### config.mk
export PLATFORM = asap7
export DESIGN_NAME = zion_pipe_flush_ctrl
export DESIGN_NICKNAME = d
export VERILOG_FILES = /design/src/rtl/zion_pipe_flush_ctrl.sv
export SDC_FILE = /design/constraint.sdc
export NUM_CORES = 1
export LEC_CHECK = 0
export BUFFER_PORTS_ARGS = -buffer_cell BUFx2_ASAP7_75t_R
export CAP_MARGIN = 10
export CORE_MARGIN = 1
export CORE_UTILIZATION = 45
export CORNER = TC
export DETAILED_ROUTE_END_ITERATION = 8
export PLACE_DENSITY = 0.69
export REMOVE_ABC_BUFFERS = 1
export SKIP_LAST_GASP = 1
export SLEW_MARGIN = 20
export SYNTH_ARGS = -nofsm -noshare
export SYNTH_HDL_FRONTEND = slang
export SYNTH_SLANG_ARGS = --single-unit
### constraint.sdc
# times in ps, capacitances in fF
create_clock -name clk -period 810 [get_ports clk]
set_clock_uncertainty 15 [all_clocks]
set_input_delay 121.5 -clock clk [delete_from_list [all_inputs] [get_ports clk]]
set_output_delay 121.5 -clock clk [all_outputs]
set_load 5 [all_outputs]
### src/rtl/zion_pipe_flush_ctrl.sv
// Handshake and clear sequencer for a STAGES-deep pipeline of clear-capable data registers.
// Items shift forward on per-stage load enables, bubbles collapse, and a flush empties the pipe and holds clear.
module zion_pipe_flush_ctrl #(
  parameter int STAGES    = 4,
  parameter int FLUSH_CYC = 2
) (
  input  logic                            clk,
  input  logic                            rst,
  input  logic                            iVld,
  output logic                            oRdy,
  output logic                            oVld,
  input  logic                            iRdy,
  input  logic                            iFlush,
  output logic [STAGES-1:0]               oEn,
  output logic [STAGES-1:0]               oClr,
  output logic [STAGES-1:0]               oStgVld,
  output logic [$clog2(STAGES+1)-1:0]     oCnt,
  output logic                            oBusy
);

  localparam int CW = $clog2(STAGES+1);
  localparam logic [3:0] FLUSH_LD = 4'(FLUSH_CYC);

  typedef enum logic [1:0] {IDLE, RUN, FLUSH} state_t;

  state_t            state;
  logic [STAGES-1:0] stg_vld;
  logic [STAGES-1:0] clr_q;
  logic [CW-1:0]     cnt;
  logic [3:0]        fcnt;

  logic              block;
  logic              lv;
  logic [STAGES:0]   src_all;
  logic [STAGES-1:0] en;
  logic [STAGES-1:0] leave;
  logic [STAGES-1:0] vld_nxt;

  function automatic logic [CW-1:0] popcount(input logic [STAGES-1:0] v);
    logic [CW-1:0] c;
    c = '0;
    for (int i = 0; i < STAGES; i++) begin
      if (v[i]) c = c + CW'(1);
    end
    return c;
  endfunction

  // Enables resolve from the output end backwards: a stage may take its source when it is empty or drained this cycle.
  always_comb begin
    block   = !rst || iFlush || (state == FLUSH);
    src_all = {stg_vld, iVld};
    en      = '0;
    leave   = '0;
    lv      = !block && stg_vld[STAGES-1] && iRdy;
    for (int k = STAGES-1; k >= 0; k--) begin
      leave[k] = lv;
      en[k]    = !block && src_all[k] && (!stg_vld[k] || lv);
      lv       = en[k];
    end
    vld_nxt = (stg_vld & ~leave) | en;
  end

  assign oRdy    = !block && (!stg_vld[0] || leave[0]);
  assign oVld    = !block && stg_vld[STAGES-1];
  assign oEn     = en;
  assign oClr    = clr_q | {STAGES{!rst}};
  assign oStgVld = stg_vld;
  assign oCnt    = cnt;
  assign oBusy   = (state == FLUSH);

  // State register: flush wins over everything, then occupancy advances.
  always_ff @(posedge clk or negedge rst) begin
    if (!rst) begin
      state   <= IDLE;
      stg_vld <= '0;
      cnt     <= '0;
      fcnt    <= '0;
      clr_q   <= '0;
    end else if (iFlush) begin
      state   <= FLUSH;
      fcnt    <= FLUSH_LD;
      stg_vld <= '0;
      cnt     <= '0;
      clr_q   <= '1;
    end else begin
      case (state)
        FLUSH: begin
          if (fcnt <= 4'd1) begin
            state <= IDLE;
            fcnt  <= '0;
            clr_q <= '0;
          end else begin
            fcnt  <= fcnt - 4'd1;
            clr_q <= '1;
          end
        end
        default: begin
          stg_vld <= vld_nxt;
          cnt     <= popcount(vld_nxt);
          clr_q   <= leave & ~en;
          state   <= (|vld_nxt) ? RUN : IDLE;
        end
      endcase
    end
  end

endmodule

==> results of run 1 <==
-- final cells by class --
class | instances | area [um^2] | area share
Clock buffer | 4 | 0.292 | 0.0164
Inverter | 13 | 0.583 | 0.0328
Multi-Input combinational cell | 69 | 6.97 | 0.391
Sequential cell | 17 | 6.44 | 0.362
Tap cell | 40 | 1.17 | 0.0655
Tie cell | 17 | 0.744 | 0.0418
Timing Repair Buffer | 22 | 1.60 | 0.0901
-- cell usage in the layout (no fill, tap or decap), drive strengths merged --
cell	synthesis	routed
OR5	1	1
AO21	9	9
XOR2	1	1
OR2	2	2
AO33	1	1
NAND2	8	8
BUF	7	26
OR4	2	2
MAJ	1	1
OAI21	4	4
AND4	1	1
TIEHI	1	17
DFFASRHQN	17	17
INV	13	13
AOI211	1	1
NOR2	7	7
OAI22	3	3
AND3	8	8
AND2	4	4
OR3	4	4
NAND3	1	1
AOI21	2	2
OA211	3	3
OA21	6	6
-- synthesized netlist by cell type (all sizes together) --
master     count
OA211          3
OAI22          3
TIEHI          1
AOI21          2
INV           13
NOR2           7
XOR2           1
OR4            2
AND2           4
AND4           1
OA21           6
OR3            4
AOI211         1
OR5            1
NAND2          8
DFFASRHQN     17
MAJ            1
OR2            2
AND3           8
AO21           9
OAI21          4
NAND3          1
AO33           1
BUF            7
-- flip-flops by register name, indices dropped and copies added, names as in the netlist --
signal / count
oStgVld: 4
clr_q: 4
oCnt: 3
state: 2
fcnt: 4
-- through the flow --
step | cells | worst slack, ps
after floorplan | 116 | 432
after global placement | 178 | 345
after detailed placement | 178 | 342
after CTS | 182 | 341
after global routing | 182 | 334
final | 182 | 342
-- metal layers --
layer	vias to the layer above	wire [um]	track usage
M1	414	-	-
M2	582	101	0.129
M3	55	119	0.100
M4	14	23	0.0219
M5	0	8	0.0166
M6	0	0	0
M7	-	0	0
-- how the worst max path moves through the flow --
stage | end | depth (start not counted)
detailed placement | oRdy | 5
CTS | oRdy | 5
floorplan | oEn[0] | 4
finish | oRdy | 5
global placement | oRdy | 5
global route | oRdy | 5
-- power breakdown --
group / total (uW) / internal, uW / switching (uW) / leakage (uW)
clock network: 12.5 / 5.04 / 7.45 / 0.000273
logic: 9.97 / 3.35 / 6.61 / 0.0101
registers: 19.7 / 18.4 / 1.25 / 0.00273
total: 42.1 / 26.8 / 15.3 / 0.0131
-- kinds of logic after synthesis --
kind of cell / Yosys count
buffers and inverters: 20
AOI/OAI and AO/OA: 29
xor gates and xnor gates: 1
and+or+nand+nor: 38
adders and majority gates: 1
other: 1
DFF: 17
==> impl_metrics.tcl, run 1 <==
set metrics [dict create \
    fp-row-count 20 \
    share_of_the_synthesized_area_in_compound_gates_ao_oa_aoi_oai 0.219 \
    timing.final.hold_violations 0 \
    grt_start_max_net_pins 24 \
    fmax_mhz 2140 \
    max_cap_viol_count 0 \
    synth-xor-area-share 0.0110 \
    min_from "oCnt[2]" \
    synthDistinctLibCells 27 \
    crit_path_frequent_cell "BUFx2_ASAP7_75t_R" \
    crit_path_cell_trace "BUFx2 > OA211x2 > AO21x1 > AND2x2 > BUFx2" \
    max_slew_headroom 0.683 \
    postCtsResizedCells 0 \
    io_buffer_count 22 \
    critPathTopFamily "compound AO/OA/AOI/OAI gates" \
    worstPathRequired_ps 674 \
    fill_cells 181 \
    groute.usage.overall 0.0545 \
    cts_made_buffers 3 \
    period_needed_ps 468 \
    synth_seq_cells 17 \
    hold_path_depth 1 \
    final_max_slew_viol_count 0 \
    synthesis.area_um2 14.6 \
    synth_simple_gate_area_frac 0.237 \
    worstPathArrival_ps 332 \
    post-cts-setup-buffers 0 \
    wirelength_um 253 \
    core_area_um2 30.6 \
    remaining_antenna_violation_count 0 \
    worst_path_largest_cell_delay_ps 76 \
    cts_tree "done" \
    setup_viol_count_final 0 \
    total_leakage_power_uw 0.0131 \
    clkSlewWorstSetupHoldPaths_ps 29 \
    clk-insertion-delay-late_ps 44 \
    worstPathBufferInverterCount 2 \
    first_iter_violations 20 \
    drc_viols 0 \
    num_vias 1065 \
    synth.largest_area_cell "DFFASRHQNx1_ASAP7_75t_R" \
    critPathCaptureType "output pin" \
    synth_top_area_share 0.440 \
    unrepaired_setup_endpoints_after_global_routing "no" \
    first_global_vias 950 \
    largest_cells_by_area_after_synthesis "DFFASRHQNx1_ASAP7_75t_R 44%, AO21x1_ASAP7_75t_R 5.4%, AND3x1_ASAP7_75t_R 4.8%" \
    fin_area_um2 17.8 \
    design.die.area_um2 59.3 \
    routed_wire_length_per_instance_um 1.39 \
    cp_max_fo 23 \
    cp-start-kind "primary input" \
    power_per_cell_area_mw_per_mm2 2370 \
    initial_utilization 0.478 \
    post_synth_inst_count 107 \
    share_of_synthesized_cell_area_in_full_adder_half_adder_and_majority_cells 0.00896 \
    drive_gt1_frac 0.317 \
    setup_total_negative_slack_ps 0 \
    die_y_um 7.70 \
    relative_area_change_from_synthesis_to_final_layout_pct 21.6 \
    clock-sinks 17 \
    antenna_cells_inserted 0 \
    worst_ir_drop_vdd_mv 1.51 \
    cpMaxStageDelayCell "OA211x2_ASAP7_75t_R" \
    dp_hpwl_um 202 \
    worst_hold_slack_ps 40.8 \
    via_density_per_instance 5.85 \
    buffers_from_clock_root_to_sink_at_most 2 \
    cts_htree_levels 1 \
    hold_buffers 0 \
    outcome "completed" \
    gr_ovfl_total 0 \
    post_synth.cell_area_avg_um2 0.137 \
    io_pins 23 \
    final_net_count 148 \
    crit_path_class "primary input to output pin" \
    worstReg2RegStart "oStgVld[2]" \
    routabilityCongestion 0.463 \
    worst_pin_slew_ps 101 \
    hold_ep "oCnt[2]" \
    critical_path.startpoint "rst" \
    die_width_um 7.70 \
    synth-seq-area-share 0.440 \
    totalPowerFinal_uw 42.1 \
    share_of_the_clock_period_used_by_the_worst_path_after_layout 0.578 \
    worst-r2r-setup-slack_ps 477 \
    rr_worst_depth 7 \
    postLayoutCoreUtil 0.581 \
    place_area_um2 17.5 \
    global_route_wire_length_before_repair_um 421 \
    hp-class "flop to flop" \
    clk_root_buffer_cell "BUFx2_ASAP7_75t_R" \
    r2r_end "oCnt[0]" \
    drt-pass1-iter-count 2 \
    combinational_family_with_the_most_area_after_synthesis "simple AND/OR/NAND/NOR gates" \
    synth-warning-count 1 \
]
Power figures use the tool's default switching activity.
==> run 2, diff against run 1 <==
==> constraint.sdc (replaced) <==
# times in ps, capacitances in fF
create_clock -name clk -period 440 [get_ports clk]
set_clock_uncertainty 15 [all_clocks]
set_input_delay 66 -clock clk [delete_from_list [all_inputs] [get_ports clk]]
set_output_delay 66 -clock clk [all_outputs]
set_load 5 [all_outputs]
==> run 2 against run 1 <==
Compared with the run above:
- combinational power grew 87%
- global-route usage grew 0.30 points
- cell area grew 1.2%
- critical endpoint unchanged
- worst setup slack lost 250 ps
- highest routed layer unchanged
- count of clock-buffer cells in the layout is the same
- first-iteration DRC count grew to 2.9 times the previous value
- non-clock buffer count grew 1
- critical path depth is the same
- largest power group unchanged
- clock power grew 150%
==> impl_metrics.tcl, run 2 (synthesis gave the netlist of run 1 again) <==
set metrics [dict create \
    outcome "completed" \
    postLayoutCoreUtil 0.589 \
    cts_made_buffers 3 \
    critPathCapture "oRdy" \
    global_route_wire_length_before_repair_um 441 \
    worst_path_largest_cell_delay_ps 82 \
    period_needed_ps 351 \
    cts_htree_levels 1 \
    fmax_mhz 2850 \
    io_pins 23 \
    r2r_end "oCnt[0]" \
    critPathTopFamily "simple AND/OR/NAND/NOR gates" \
    routed_wire_length_per_instance_um 1.43 \
    clkSlewWorstSetupHoldPaths_ps 30 \
    initial_utilization 0.478 \
    buffers_from_clock_root_to_sink_at_most 2 \
    hold_path_depth 2 \
    setup_total_negative_slack_ps 0 \
    remaining_antenna_violation_count 0 \
    crit_path_cell_trace "OR3x1 > OR2x2 > AO21x1 > AND2x2 > BUFx2" \
    first_global_vias 978 \
    worstReg2RegStart "oStgVld[2]" \
    antenna_cells_inserted 0 \
    design.die.area_um2 59.3 \
    final_max_slew_viol_count 0 \
    max_cap_viol_count 0 \
    drive_gt1_frac 0.322 \
    layout.cells.most_common "BUFx2_ASAP7_75t_R" \
    fill_cells 175 \
    gr_ovfl_total 0 \
    drc_viols 0 \
    postCtsResizedCells 0 \
    worstPathBufferInverterCount 1 \
    relative_area_change_from_synthesis_to_final_layout_pct 23.1 \
    first_iter_violations 58 \
    groute.usage.overall 0.0575 \
    layout.cells.most_common_list "25 x BUFx2_ASAP7_75t_R, 17 x DFFASRHQNx1_ASAP7_75t_R, 17 x TIEHIx1_ASAP7_75t_R, 12 x INVx1_ASAP7_75t_R, 9 x AO21x1_ASAP7_75t_R" \
    crit_path_class "flop to output pin" \
    cpMaxStageDelayCell "DFFASRHQNx1_ASAP7_75t_R" \
    clk_root_buffer_cell "BUFx2_ASAP7_75t_R" \
    worstPathArrival_ps 270 \
    dp_hpwl_um 208 \
    worstPathRequired_ps 359 \
    critPathCaptureType "output pin" \
    fin_area_um2 18.0 \
    worst-r2r-setup-slack_ps 109 \
    unrepaired_setup_endpoints_after_global_routing "no" \
    io_buffer_count 22 \
    cp-start-kind "flop" \
    die_y_um 7.70 \
    grt_start_max_net_pins 23 \
    critical_path.startpoint "oStgVld[2]" \
    core_area_um2 30.6 \
    total_leakage_power_uw 0.0134 \
    die_width_um 7.70 \
    share_of_the_clock_period_used_by_the_worst_path_after_layout 0.799 \
    via_density_per_instance 5.74 \
    fp-row-count 20 \
    drt-pass1-iter-count 3 \
    cts_tree "done" \
    cp_max_fo 6 \
    power_per_cell_area_mw_per_mm2 4770 \
    place_area_um2 17.6 \
    post-cts-setup-buffers 0 \
    rr_worst_depth 7 \
    clk-insertion-delay-late_ps 45 \
    worst_ir_drop_vdd_mv 2.48 \
    timing.final.hold_violations 0 \
    num_vias 1051 \
    clock-sinks 17 \
    worst-path-stages 5 \
    final_net_count 149 \
    routabilityCongestion 0.481 \
    worst_pin_slew_ps 72.9 \
    max_slew_headroom 0.772 \
    setup_viol_count_final 0 \
    wirelength_um 261 \
    hp-class "primary input to flop" \
    hold_buffers 0 \
]
-- run 2: cell count changes in the layout (fill, tap and decap cells not counted), sizes merged --
| cell | before | now |
|---|---|---|
| BUF | 26 | 27 |
-- run 2: power by group --
group	leakage (uW)	switching (uW)	internal (uW)
logic	0.0102	12.3	6.34
registers	0.00273	2.40	33.9
clock network	0.000512	14.4	16.5
-- run 2: cell type report --
class / count / area, um^2 / area share
Inverter: 13 / 0.583 / 0.0324
Tie cell: 17 / 0.744 / 0.0413
Multi-Input combinational cell: 69 / 6.97 / 0.387
Tap cell: 40 / 1.17 / 0.0647
Timing Repair Buffer: 23 / 1.69 / 0.0939
Sequential cell: 17 / 6.44 / 0.358
Clock buffer: 4 / 0.423 / 0.0235
-- run 2: worst min path at each step --
stage	from	endpoint	slack, ps
6_report	iFlush	fcnt[3]	22
2_1_floorplan	rst	clr_q[0]	30
3_5_place_dp	oCnt[2]	oCnt[2]	42
3_3_place_gp	oCnt[2]	oCnt[2]	42
4_1_cts	iFlush	fcnt[3]	22
5_1_grt	iFlush	oStgVld[3]	21
-- run 2: metrics by stage --
step | power, uW | cells | hold WS (ps) | setup slack (ps)
2_1_floorplan | 50.7 | 116 | 29.8 | 124
3_3_place_gp | 55.8 | 179 | 41.6 | 91.1
3_5_place_dp | 56.1 | 179 | 42.2 | 88.0
4_1_cts | 86.4 | 183 | 21.7 | 88.4
5_1_grt | 88.9 | 183 | 20.9 | 80.9
6_report | 85.9 | 183 | 21.8 | 88.6
-- run 2: per-layer routing --
layer  GRT usage  wire (um)
M2         0.129        106
M3         0.111        125
M4        0.0198         19
M5        0.0224          9
M6             0          0
M7             0          0
==> run 3, diff against run 2 <==
--- a/config.mk
+++ b/config.mk
@@ -11,7 +11,7 @@
 export CORE_UTILIZATION = 45
 export CORNER = TC
 export DETAILED_ROUTE_END_ITERATION = 8
-export PLACE_DENSITY = 0.69
+export PLACE_DENSITY = 0.71
 export REMOVE_ABC_BUFFERS = 1
 export SKIP_LAST_GASP = 1
 export SLEW_MARGIN = 20
==> constraint.sdc (replaced) <==
# times in ps, capacitances in fF
create_clock -name clk -period 290 [get_ports clk]
set_clock_uncertainty 15 [all_clocks]
set_input_delay 43.5 -clock clk [delete_from_list [all_inputs] [get_ports clk]]
set_output_delay 43.5 -clock clk [all_outputs]
set_load 5 [all_outputs]
==> run 3 against run 2 <==
Compared with the run above:
- the flow now finishes with violations (negative setup slack)
- critical endpoint is now oEn[0]
- register-to-register slack got worse by 120 ps
- combinational power increased by 94%
- cell area increased by 16%
- worst setup slack got worse by 120 ps
- largest power group unchanged
- first-iteration DRC count decreased by 79%
- via count increased by 13%
- critical path depth increased by 1
- flip-flop and latch count unchanged
- final cell count increased by 14%
- die area unchanged
- wire length increased by 13%
- non-clock buffer count increased by 25
- critical path type unchanged
==> impl_metrics.tcl, run 3 (synthesis gave the netlist of run 1 again) <==
set metrics [dict create \
    outcome "finished with violations" \
    violations "negative setup slack" \
    groute.usage.overall 0.0634 \
    timing.final.hold_violations 0 \
    cp_max_fo 6 \
    antenna_cells_inserted 0 \
    clock-sinks 17 \
    totalPowerFinal_uw 138 \
    drt-pass1-iter-count 4 \
    setup_total_negative_slack_ps -109 \
    unrepaired_setup_endpoints_after_global_routing "yes" \
    final_net_count 174 \
    postLayoutCoreUtil 0.681 \
    first_iter_violations 12 \
    final_max_slew_viol_count 0 \
    critPathCaptureType "output pin" \
    worst-path-stages 6 \
    dp_hpwl_um 233 \
    worst_path_largest_cell_delay_ps 67 \
    worst_ir_drop_vdd_mv 4.65 \
    io_buffer_count 22 \
    total_leakage_power_uw 0.0196 \
    worst_hold_slack_ps 7.21 \
    seq_area_um2 6.44 \
    initial_utilization 0.478 \
    drive_gt1_frac 0.440 \
    cts_tree "done" \
    power_per_cell_area_mw_per_mm2 6620 \
    cts_htree_levels 1 \
    crit_path_frequent_cell "BUFx3_ASAP7_75t_R" \
    io_pins 23 \
    cts_made_buffers 3 \
    fmax_mhz 3120 \
    num_vias 1186 \
    critPathTopFamily "flip-flops" \
    via_density_per_instance 5.70 \
    post-place-cells 196 \
    max_slew_headroom 0.768 \
    worstPathArrival_ps 262 \
    max_cap_viol_count 0 \
    global_route_wire_length_before_repair_um 490 \
    crit_path_class "flop to output pin" \
    layout.cells.most_common "BUFx3_ASAP7_75t_R" \
    design.die.area_um2 59.3 \
    die_width_um 7.70 \
    fill_cells 178 \
    share_of_the_clock_period_used_by_the_worst_path_after_layout 1.10 \
    setup_viol_count_final 6 \
    fp-row-count 20 \
    hp-class "primary input to async pin" \
    worst_pin_slew_ps 74.2 \
    grt_start_max_net_pins 23 \
    layout.cells.most_common_list "26 x BUFx3_ASAP7_75t_R, 19 x BUFx2_ASAP7_75t_R, 17 x DFFASRHQNx1_ASAP7_75t_R, 17 x TIEHIx1_ASAP7_75t_R, 11 x INVx1_ASAP7_75t_R" \
    core_area_um2 30.6 \
    drc_viols 0 \
    worstPathRequired_ps 232 \
    cpMaxStageDelayCell "DFFASRHQNx1_ASAP7_75t_R" \
    remaining_antenna_violation_count 0 \
    clk_root_buffer_cell "BUFx2_ASAP7_75t_R" \
    rr_worst_depth 7 \
    routed_wire_length_per_instance_um 1.42 \
    first_global_vias 1128 \
    die_y_um 7.70 \
    period_needed_ps 320 \
    worstPathBufferInverterCount 3 \
    clk-insertion-delay-late_ps 45 \
    clkSlewWorstSetupHoldPaths_ps 32 \
    relative_area_change_from_synthesis_to_final_layout_pct 42.5 \
    gr_ovfl_total 0 \
    cp-start-kind "flop" \
    wirelength_um 295 \
    crit_path_cell_trace "INVx1 > OA211x2 > AO21x1 > BUFx3 > AND3x1 > BUFx3" \
    buffers_from_clock_root_to_sink_at_most 2 \
    multi_input_gate_area_um2 7.20 \
    non_filler_instance_count_after_layout 208 \
    final_critical_path_setup_slack_ps -30.1 \
    routabilityCongestion 0.475 \
]
[run 3: final timing paths]
check	start	to	slack (ps)
setup / recovery	state[0]	oEn[0]	-30
hold / removal	rst	clr_q[3]	7
setup reg to reg	state[0]	oCnt[0]	-7
hold reg to reg	oCnt[2]	oCnt[2]	42
max in group asynchronous	rst	oStgVld[2]	232
min in group clk	iVld	clr_q[0]	9
[run 3: metrics by stage]
stage | worst slack [ps] | cell area (um^2)
2_1_floorplan | -25.8 | 14.7
3_3_place_gp | -5.49 | 19.3
3_5_place_dp | -8.82 | 19.3
4_1_cts | -30.4 | 20.5
5_1_grt | -37.6 | 20.9
6_report | -30.1 | 20.9
[run 3: repair_timing]
action                                  CTS  global route
gates resized for setup                  12             4
hold buffers                              1             0
endpoints found under the hold margin    17             0
endpoints found under the setup margin   10            10
pin swaps                                 6             2
gates cloned                              0             0
setup buffers                             4             4
[run 3: where the power goes]
group	internal (uW)	switching [uW]
combinational	15.0	21.0
clock	25.1	22.5
sequential	51.4	3.14
total	91.5	46.7
[run 3: worst register-to-register path, delay by kind of cell (launching register included)]
family | cells | stage delay, ps
buf+inv | 1 | 19
flops | 1 | 67
simple gates | 1 | 33
compound gates | 4 | 127
xor+xnor | 1 | 32
[run 3: metal layers]
| metal | global-route usage | routed length [um] | vias to the layer above |
|---|---|---|---|
| M6 | 0 | 0 | 0 |
| M7 | 0 | 0 | - |
| M1 | - | - | 466 |
| M4 | 0.0198 | 23 | 16 |
| M3 | 0.124 | 145 | 67 |
| M5 | 0.0216 | 9 | 0 |
| M2 | 0.144 | 116 | 637 |
[run 3: final cells by class]
cell class                 instances  area share
sequential                        17       0.309
tie                               17      0.0356
timing repair buffer              48       0.205
inverter                          13      0.0287
tap                               40      0.0559
multi-input combinational         69       0.345
clock buffer                       4      0.0203
